**src/rtl/instr_fetch.sv**
```systemverilog
// Instruction-fetch front end: drives the instruction SRAM, which has a 1-cycle read latency,
// and hands {pc, instr} to decode through a 2-entry valid/ready buffer.
module instr_fetch #(
  parameter logic [31:0] RESET_PC  = 32'h0000_0000,
  parameter int          BUF_DEPTH = 2
) (
  input  logic        clk,
  input  logic        rst_n,
  output logic        instr_sram_en,
  output logic        instr_sram_we,
  output logic [31:0] instr_sram_addr,
  output logic [31:0] instr_sram_wdata,
  input  logic [31:0] instr,
  input  logic        redirect_valid,
  input  logic [31:0] redirect_pc,
  output logic        if_valid,
  input  logic        if_ready,
  output logic [31:0] if_pc,
  output logic [31:0] if_instr,
  output logic        fetch_fault,
  output logic [31:0] fault_pc
);

  localparam logic [1:0] S_BOOT  = 2'd0;
  localparam logic [1:0] S_RUN   = 2'd1;
  localparam logic [1:0] S_FAULT = 2'd2;

  if (BUF_DEPTH != 2) begin : g_bad_depth
    $error("instr_fetch only supports BUF_DEPTH == 2");
  end

  logic [1:0]  state;
  logic [31:0] pc;
  logic        inflight;
  logic [31:0] inflight_pc;
  logic [31:0] buf_pc    [2];
  logic [31:0] buf_instr [2];
  logic        head;
  logic [1:0]  count;
  logic [31:0] fault_pc_q;

  logic        redirect;
  logic        redirect_ok;
  logic        pop;
  logic        credit_ok;
  logic        issue_seq;
  logic        issue;
  logic        write;
  logic        wr_idx;

  // Redirect is gated by rst_n so the SRAM port sits at its reset values while reset is held.
  // A same-cycle pop frees a slot, which is what sustains one fetch per cycle.
  always_comb begin
    redirect    = redirect_valid & rst_n;
    redirect_ok = redirect & (redirect_pc[1:0] == 2'b00);
    pop         = (count != 2'd0) & if_ready & ~redirect;
    credit_ok   = (({1'b0, count} + {2'b00, inflight}) < 3'd2) | pop;
    issue_seq   = rst_n & ~redirect &
                  ((state == S_BOOT) | ((state == S_RUN) & credit_ok));
    issue       = redirect_ok | issue_seq;
    write       = inflight & ~redirect;
    wr_idx      = head ^ count[0];
  end

  assign instr_sram_en    = issue;
  assign instr_sram_we    = 1'b0;
  assign instr_sram_wdata = 32'h0000_0000;
  assign instr_sram_addr  = redirect_ok ? redirect_pc : pc;

  assign if_valid    = (count != 2'd0);
  assign if_pc       = buf_pc[head];
  assign if_instr    = buf_instr[head];
  assign fetch_fault = (state == S_FAULT);
  assign fault_pc    = fault_pc_q;

  // Redirects flush the buffer and kill the response returning this cycle.
  always_ff @(posedge clk or negedge rst_n) begin
    if (!rst_n) begin
      state        <= S_BOOT;
      pc           <= RESET_PC;
      inflight     <= 1'b0;
      inflight_pc  <= 32'h0000_0000;
      buf_pc[0]    <= 32'h0000_0000;
      buf_pc[1]    <= 32'h0000_0000;
      buf_instr[0] <= 32'h0000_0000;
      buf_instr[1] <= 32'h0000_0000;
      head         <= 1'b0;
      count        <= 2'd0;
      fault_pc_q   <= 32'h0000_0000;
    end else if (redirect) begin
      head        <= 1'b0;
      count       <= 2'd0;
      inflight    <= redirect_ok;
      inflight_pc <= redirect_pc;
      if (redirect_ok) begin
        pc    <= redirect_pc + 32'd4;
        state <= S_RUN;
      end else begin
        fault_pc_q <= redirect_pc;
        state      <= S_FAULT;
      end
    end else begin
      inflight <= issue;
      if (issue) begin
        inflight_pc <= pc;
        pc          <= pc + 32'd4;
        if (state == S_BOOT) begin
          state <= S_RUN;
        end
      end
      if (write) begin
        buf_pc[wr_idx]    <= inflight_pc;
        buf_instr[wr_idx] <= instr;
      end
      head  <= head ^ pop;
      count <= count + {1'b0, write} - {1'b0, pop};
    end
  end

endmodule
```
**config.mk**
```make
export PLATFORM = asap7
export DESIGN_NAME = instr_fetch
export DESIGN_NICKNAME = d
export VERILOG_FILES = /design/src/rtl/instr_fetch.sv
export SDC_FILE = /design/constraint.sdc
export NUM_CORES = 1
export LEC_CHECK = 0
export BUFFER_PORTS_ARGS = -buffer_cell BUFx2_ASAP7_75t_R
export CORE_ASPECT_RATIO = 1.1
export CORE_MARGIN = 1
export CORE_UTILIZATION = 55
export CORNER = BC
export CTS_CLUSTER_DIAMETER = 40
export DETAILED_ROUTE_END_ITERATION = 10
export GPL_ROUTABILITY_DRIVEN = 0
export PLACE_DENSITY_LB_ADDON = 0.15
export SLEW_MARGIN = 5
export SYNTH_ARGS = -nofsm -noshare
export SYNTH_HDL_FRONTEND = slang
export SYNTH_SLANG_ARGS = --single-unit
```
**constraint.sdc**
```tcl
# times in ps, capacitances in fF
create_clock -name clk -period 460 [get_ports clk]
set_clock_uncertainty 10 [all_clocks]
set_input_delay 92 -clock clk [delete_from_list [all_inputs] [get_ports clk]]
set_output_delay 92 -clock clk [all_outputs]
set_load 10 [all_outputs]
```
---- After elaboration in Yosys (flattened, before gate mapping) ----
Index checks and enable logic that the tools add are counted.
Widths: inputs -> output; s select.
word-level totals
  register bits ........................... 230
  bits of input ports ..................... 68
  output and inout bits ................... 164
  word-level logic and storage cells ...... 73
operators by class
  $add $sub $neg .......................... 5
  $lt $le $gt $ge ......................... 4
  eq/ne operators ......................... 3
  mux-type cells .......................... 23
  bitwise operators ....................... 17
  reductions and logical operators ........ 10
operator list
  cell                   count
  $mux 32                13
  $bwmux 64              2
  $add 32x3->32 const B  2
  $demux 32 s1           1
  $mux 2                 5
  $and 1x1->1            8
  $reduce_and 2->1       4
  $reduce_bool 2->1      3
  $ge 2x2->1 const B     2
  $logic_not 2->1        2
  $not 1->2              2
  $add 2x1->3            1
  $lt 3x2->1 const B     1
  $or 1x1->1             3
  $add 2x1->2            1
  $eq 2x1->1 const B     1
  $eq 2x2->1 const B     1
  $lt 2x1->1 const B     1
  $mux 1                 2
  $ne 2x1->1 const B     1
  $not 1->1              2
  $sub 2x1->2            1
  $xor 1x1->1            2
  $logic_and 1x1->1      1

---- Depth between registers and ports, before layout ----
Gate-level depths: netlist (run 1).
  depth in word-level cells ............... 10
  mapped depth ............................ 10
  mapped depth without buffers ............ 8

---- Worst setup path before layout (run 1) ----
OpenSTA, ideal clock, no wires.
  path kind ............................... input -> output
  start point ............................. input rst_n
  end point ............................... output instr_sram_addr[19]
  arrival time ............................ 287.5 ps
  required time ........................... 358.0 ps
  slack ................................... 70.5 ps
  stages .................................. 7
  buffers on the path ..................... 4
  path through ............................ BUFx2 > NAND2x1 > BUFx2 > NOR3x1 > BUFx2 > BUFx2 > AO21x1
between the ends
  word-level cells in the longest chain between the ends .. 3
RTL lines
  what                RTL line  RTL
  start: declaration  8         input logic rst_n,
  $and 1x1->1         54        redirect = redirect_valid & rst_n;
  $and 1x1->1         55        redirect_ok = redirect & (redirect_pc[1:0] == 2'b00);
  $mux 32             68        assign instr_sram_addr = redirect_ok ? redirect_pc : pc;
  end: declaration    11        output logic [31:0] instr_sram_addr,
Every way passes these cells.

---- Final worst setup path (run 1) ----
  start point ............................. input rst_n
  end point ............................... output instr_sram_addr[30]
Same word-level chain as after synthesis.

==> results of run 1 <==
==> power groups by stage <==
stage / logic [W] / clock network, W / registers (W)
after floorplan: 0.00187 / 0 / 0.00134
after global placement: 0.00221 / 0 / 0.00138
after detailed placement: 0.00222 / 0 / 0.00138
after CTS: 0.00223 / 0.000624 / 0.00137
after global routing: 0.00230 / 0.000649 / 0.00138
final: 0.00222 / 0.000618 / 0.00137
==> metrics by stage <==
step,setup WS (ps),cells,hold WS [ps]
2_1_floorplan,70.5,1609,28.4
3_3_place_gp,78.3,1850,29.4
3_5_place_dp,73.6,1850,29.8
4_1_cts,72.9,1894,10.5
5_1_grt,61.5,1894,8.55
6_report,65.7,1894,13.7
==> cells by family (layout without fill, tap and decap cells) <==
| kind of cell | Yosys count | after routing | share of synthesized area (%) |
|---|---|---|---|
| flip-flops | 230 | 230 | 46.5 |
| AO/OA/AOI/OAI | 425 | 425 | 23.8 |
| buffers and inverters | 248 | 391 | 7.92 |
| AND/OR/NAND/NOR | 428 | 428 | 20.4 |
| XOR/XNOR | 15 | 15 | 1.29 |
| other | 2 | 263 | 0.0466 |
==> cell usage after synthesis (6+ instances only) <==
library cell	number
AND3x1	24
NOR2x1	105
OA21x2	124
AO21x1	174
BUFx2	120
AND2x2	96
OR3x1	10
OAI21x1	10
OA211x2	18
XNOR2x2	8
OR2x2	11
NAND2x1	143
INVx1	120
DFFASRHQNx1	230
AOI21x1	54
AOI211x1	20
XOR2x2	6
AND4x1	30
==> registers in the layout (all words and copies together), names as in the netlist <==
| register | cells |
|---|---|
| buf_pc | 64 |
| head | 1 |
| buf_instr | 64 |
| inflight_pc | 32 |
| fault_pc | 32 |
| pc | 32 |
| count | 2 |
| state | 2 |
| inflight | 1 |
==> per-layer routing <==
metal | wire length (um) | up-vias | global-route usage, %
M6 | 0 | 0 | 0
M4 | 420 | 145 | 2.90
M3 | 1820 | 804 | 20.9
M7 | 0 | - | 0
M1 | - | 4933 | -
M5 | 126 | 0 | 2.57
M2 | 1490 | 7360 | 27.6
==> worst max path at each step <==
| stage | endpoint | slack (ps) | depth (start not counted) |
|---|---|---|---|
| detailed placement | instr_sram_addr[30] | 74 | 8 |
| global placement | instr_sram_addr[20] | 78 | 8 |
| finish | instr_sram_addr[30] | 66 | 8 |
| floorplan | instr_sram_addr[19] | 70 | 7 |
| global route | instr_sram_addr[30] | 62 | 8 |
| CTS | instr_sram_addr[30] | 73 | 8 |
==> final cells by class <==
| type | count | share of cell area (%) |
|---|---|---|
| flip-flops and latches | 230 | 40.0 |
| multi-input cells | 868 | 39.2 |
| repair buffers | 226 | 8.11 |
| tie cells | 263 | 5.28 |
| clock buffers | 42 | 2.95 |
| inverters | 121 | 2.44 |
| well taps | 142 | 1.90 |
| clock inverters | 2 | 0.0803 |
==> worst max-delay path: stages <==
cell,delay (ps)
BUFx5,20
NAND2x1,28
NOR3x1,19
BUFx6f,26
BUFx3,32
NOR2x1,11
AO21x1,13
BUFx2,26
==> results.py, run 1 <==
metrics = {
    "outcome": {
        "status": "finished, final reports clean",
    },
    "min_path": {
        "hold_path_class": "primary input to asynchronous set/reset pin",
    },
    "synthesis": {
        "synth_top_area_share_pct": 46.5,
        "synth-seq-cells": 230,
        "synth.avg_cell_area_um2": 0.139,
        "yosysSeqAreaShare_pct": 46.5,
        "yosysUniqueCellTypes": 38,
        "yosys_most_used_dff": "DFFASRHQNx1",
        "syn_area_um2": 188,
        "async_flop_share_pct": 100,
        "yosys_warnings": 1,
        "yosys.area.top_type": "DFFASRHQNx1",
        "synth_area_leaders": "DFFASRHQNx1, AO21x1, OA21x2, NAND2x1, NOR2x1",
        "postSynthCellCount": 1348,
    },
    "global_route": {
        "grtUsageTotal_pct": 10.9,
        "grt_max_degree": 96,
        "grt_overflow_total": 0,
        "grt_pass1_vias": 11800,
        "grt_pass1_wl_um": 6080,
    },
    "layout": {
        "areaGrowthSynthToFinish_pct": 16.2,
        "mostFrequentLayoutCells": "DFFASRHQNx1, TIEHIx1, BUFx2",
        "layout.area.seq_um2": 87.2,
        "drive_gt1_share_pct": 31.2,
        "antennaDiodeCount": 0,
        "fillers": 1911,
        "utilization_pct": 64.8,
        "fin_area_um2": 218,
        "nets": 1804,
        "multi_input_area_um2": 85.5,
    },
    "power_and_ir_drop": {
        "internal_power_w": 0.00230,
        "switching_share_pct": 45.2,
        "total_power_w": 0.00420,
        "powerDensity_nw_per_um2": 19300,
        "netSwitchingPower_w": 0.00190,
        "seq_power_share_pct": 32.5,
        "power_frac_comb_pct": 52.8,
        "leakage_nw": 106,
        "vdd_drop_max_mv": 6.07,
        "clkPwrFrac_pct": 14.7,
    },
    "route": {
        "drt-total-wl_um": 3850,
        "first_pass_iters": 4,
        "wl_per_cell_um": 2.03,
        "drc": 0,
        "via_count": 13200,
        "via_per_inst": 6.99,
        "drt_iter0_drc": 432,
        "ant_nets": 0,
    },
    "clocking": {
        "clkLatencyLatePin_ps": 73,
        "cts-buffers-inserted": 26,
        "clock_path_buffers": 3,
        "hold_buffers": 0,
        "cts-root-buf": "BUFx4",
        "cts_tree": "done",
        "cts_sinks": 230,
        "clkTransAtPathRegs_ps": 14,
        "post_cts_resized": 0,
        "postCtsSetupBuffers": 0,
        "h-tree-depth": 1,
    },
    "sta": {
        "min_period_ps": 394,
        "hold_viol": 0,
        "slew-limit-headroom_pct": 38.5,
        "layout_worst_path_cycle_share_pct": 85.7,
        "tightest_slew_ps": 197,
        "fin_tns_setup_ps": 0,
        "rsz0062_at_grt": "false",
        "max_freq_ghz": 2.54,
        "setup_viol_count_final": 0,
        "drv_slew": 0,
    },
    "setup_path": {
        "start_kind": "primary input",
        "startpoint": "rst_n",
        "crit_fanout": 39,
        "worst-r2r-cell-count": 6,
        "rrSetupSlack_ps": 150,
        "cp-end-kind": "primary output",
        "timing.rr.end": "inflight_pc[28]$_DFFE_PN0P_",
        "crit_required_ps": 358,
        "crit_arrival_ps": 292,
        "worst-setup-path-type": "primary input to primary output",
        "r2r-start": "count[0]$_DFF_PN0_",
    },
    "floorplanning": {
        "die_h_um": 21.4,
        "boundaryPins": 232,
        "die_w_um": 19.6,
        "initial_core_util_pct": 55.8,
        "coreArea_um2": 336,
        "placementRows": 71,
        "die_area_um2": 419,
    },
    "job": {
        "cap_viol_max_count": 0,
    },
    "placement": {
        "hpwl_um": 2710,
        "portBuffers": 198,
        "postPlaceCellArea_um2": 211,
    },
}
(Power assumes the default switching activity.)
==> run 2: changes to the inputs <==
Settings changed: CAP_MARGIN from default to 20, CORE_MARGIN 1 to default.
Clock period 460 ps to 375 ps, I/O delays scaled along.
==> run 2 against run 1 <==
Against the previous run: cell area grew 0.76%; first-iteration DRC count shrank 29%; setup slack lost 50 ps; core utilization grew 0.49 points; critical path depth shrank 2; non-clock buffer count grew 11; clock power grew 32%; wire length grew 1.0%; worst hold slack lost 8.4 ps; sequential cell count is the same; via count grew 0.93%.
==> results.py, run 2 (synthesis gave the netlist of run 1 again) <==
metrics = {
    "route": {
        "drc": 0,
        "via_per_inst": 7.01,
        "drt_iter0_drc": 306,
        "route.m3.wl_um": 1850,
        "route.m4.wl_um": 450,
        "wl_per_cell_um": 2.04,
        "drt-total-wl_um": 3890,
        "first_pass_iters": 4,
        "drt-m2-wl_um": 1470,
        "via_count": 13400,
        "ant_nets": 0,
    },
    "clocking": {
        "h-tree-depth": 1,
        "post_cts_resized": 0,
        "clock_path_buffers": 3,
        "cts_tree": "done",
        "hold_buffers": 0,
        "clkLatencyLatePin_ps": 73,
        "cts-buffers-inserted": 26,
        "cts-root-buf": "BUFx4",
        "postCtsSetupBuffers": 0,
        "cts_sinks": 230,
        "clkTransAtPathRegs_ps": 12,
    },
    "placement": {
        "hpwl_um": 2780,
        "pre_cts_ws_ps": 25.3,
        "portBuffers": 198,
    },
    "layout": {
        "antennaDiodeCount": 0,
        "areaGrowthSynthToFinish_pct": 17.1,
        "top_regs": "buf_instr (64), buf_pc (64)",
        "drive_gt1_share_pct": 31.7,
        "utilization_pct": 65.3,
        "nets": 1815,
        "fillers": 1874,
        "mostFrequentLayoutCells": "DFFASRHQNx1, TIEHIx1, BUFx2",
    },
    "power_and_ir_drop": {
        "vdd_drop_max_mv": 6.47,
        "leakage_nw": 108,
        "powerDensity_nw_per_um2": 23700,
    },
    "setup_path": {
        "crit_fanout": 9,
        "critPathMaxStageDelay_ps": 64,
        "worst-r2r-cell-count": 9,
        "crit_required_ps": 290,
        "crit_arrival_ps": 274,
        "crit_buf_inv": 2,
        "cp_slowest_cell": "DFFASRHQNx1",
        "cp_num_cells": 6,
        "path_cells": "OA21x2, OR3x1, NAND2x1, AND2x2, INVx3, BUFx2",
        "worst-setup-path-type": "register to primary output",
        "cp-end-kind": "primary output",
        "start_kind": "register",
        "cp_top_family": "flip-flops",
    },
    "floorplanning": {
        "die_h_um": 21.4,
        "coreArea_um2": 336,
        "die_area_um2": 419,
        "placementRows": 71,
        "boundaryPins": 232,
        "initial_core_util_pct": 55.8,
        "die_w_um": 19.6,
    },
    "outcome": {
        "status": "finished, final reports clean",
    },
    "sta": {
        "drv_slew": 0,
        "max_freq_ghz": 2.78,
        "min_period_ps": 359,
        "hold_viol": 0,
        "rsz0062_at_grt": "false",
        "setup_ws_ps": 15.9,
        "fin_tns_setup_ps": 0,
        "setup_viol_count_final": 0,
        "tightest_slew_ps": 158,
        "slew-limit-headroom_pct": 50.6,
        "layout_worst_path_cycle_share_pct": 95.8,
    },
    "global_route": {
        "grt_pass1_vias": 12200,
        "grtUsageTotal_pct": 11.1,
        "grt_pass1_wl_um": 6180,
        "grt_max_degree": 114,
        "grt_overflow_total": 0,
    },
    "min_path": {
        "hold_path_class": "primary input to register",
        "hold_depth": 2,
    },
    "job": {
        "cap_viol_max_count": 0,
    },
}
==> run 2: changes by cell type in the layout (fill, tap and decap cells not counted), sizes merged <==
| cell | previous run | this run |
|---|---|---|
| BUF | 268 | 283 |
| INV | 123 | 121 |
==> run 2: worst register-to-register path: stages, from the launching register on <==
cell and delay (ps):
DFFASRHQNx1 64, OA21x2 29, OR3x1 28, NAND2x1 15, AND2x2 21, INVx3 12, BUFx3 30, OA211x2 39
AO21x1 15, AO221x1 21
==> run 2: area by class of cell <==
| cell class | instances | area, um2 | area share [%] |
|---|---|---|---|
| Sequential cell | 230 | 87.2 | 39.7 |
| Multi-Input combinational cell | 868 | 85.5 | 38.9 |
| Timing Repair Buffer | 237 | 18.7 | 8.52 |
| Tie cell | 263 | 11.5 | 5.24 |
| Clock buffer | 46 | 7.25 | 3.30 |
| Inverter | 121 | 5.32 | 2.42 |
| Tap cell | 142 | 4.14 | 1.89 |
==> run 2: where the power goes <==
part / internal (W) / switching [W]
sequential: 0.00139 / 0.000294
clock: 0.000489 / 0.000324
combinational: 0.00101 / 0.00171
==> run 2: worst paths after layout <==
path,slack (ps),start,endpoint
hold / removal,5,instr[4],buf_instr[36]$_DFFE_PN0P_
setup / recovery,16,count[0]$_DFF_PN0_,instr_sram_en
min in group asynchronous,6,rst_n,fault_pc[15]$_DFFE_PN0P_
max in group asynchronous,139,rst_n,buf_pc[49]$_DFFE_PN0P_
hold reg to reg,30,buf_pc[49]$_DFFE_PN0P_,buf_pc[49]$_DFFE_PN0P_
setup reg to reg,87,count[0]$_DFF_PN0_,pc[24]$_DFFE_PN0P_
==> run 2: metal layers <==
| layer | vias to the layer above | GRT usage (%) |
|---|---|---|
| M1 | 4957 | - |
| M2 | 7380 | 27.4 |
| M3 | 878 | 22.0 |
| M4 | 148 | 3.04 |
| M5 | 2 | 2.33 |
| M6 | 0 | 0 |
| M7 | - | 0 |
==> run 2: per-stage QoR <==
stage | cells | hold WS (ps) | power, W | area, um2
after CTS | 1907 | 1.15 | 0.00523 | 220
final | 1907 | 5.29 | 0.00521 | 220
after global placement | 1861 | 29.5 | 0.00440 | 212
after detailed placement | 1861 | 29.7 | 0.00443 | 212
after global routing | 1907 | 0.0412 | 0.00537 | 220
after floorplan | 1609 | 28.4 | 0.00395 | 199
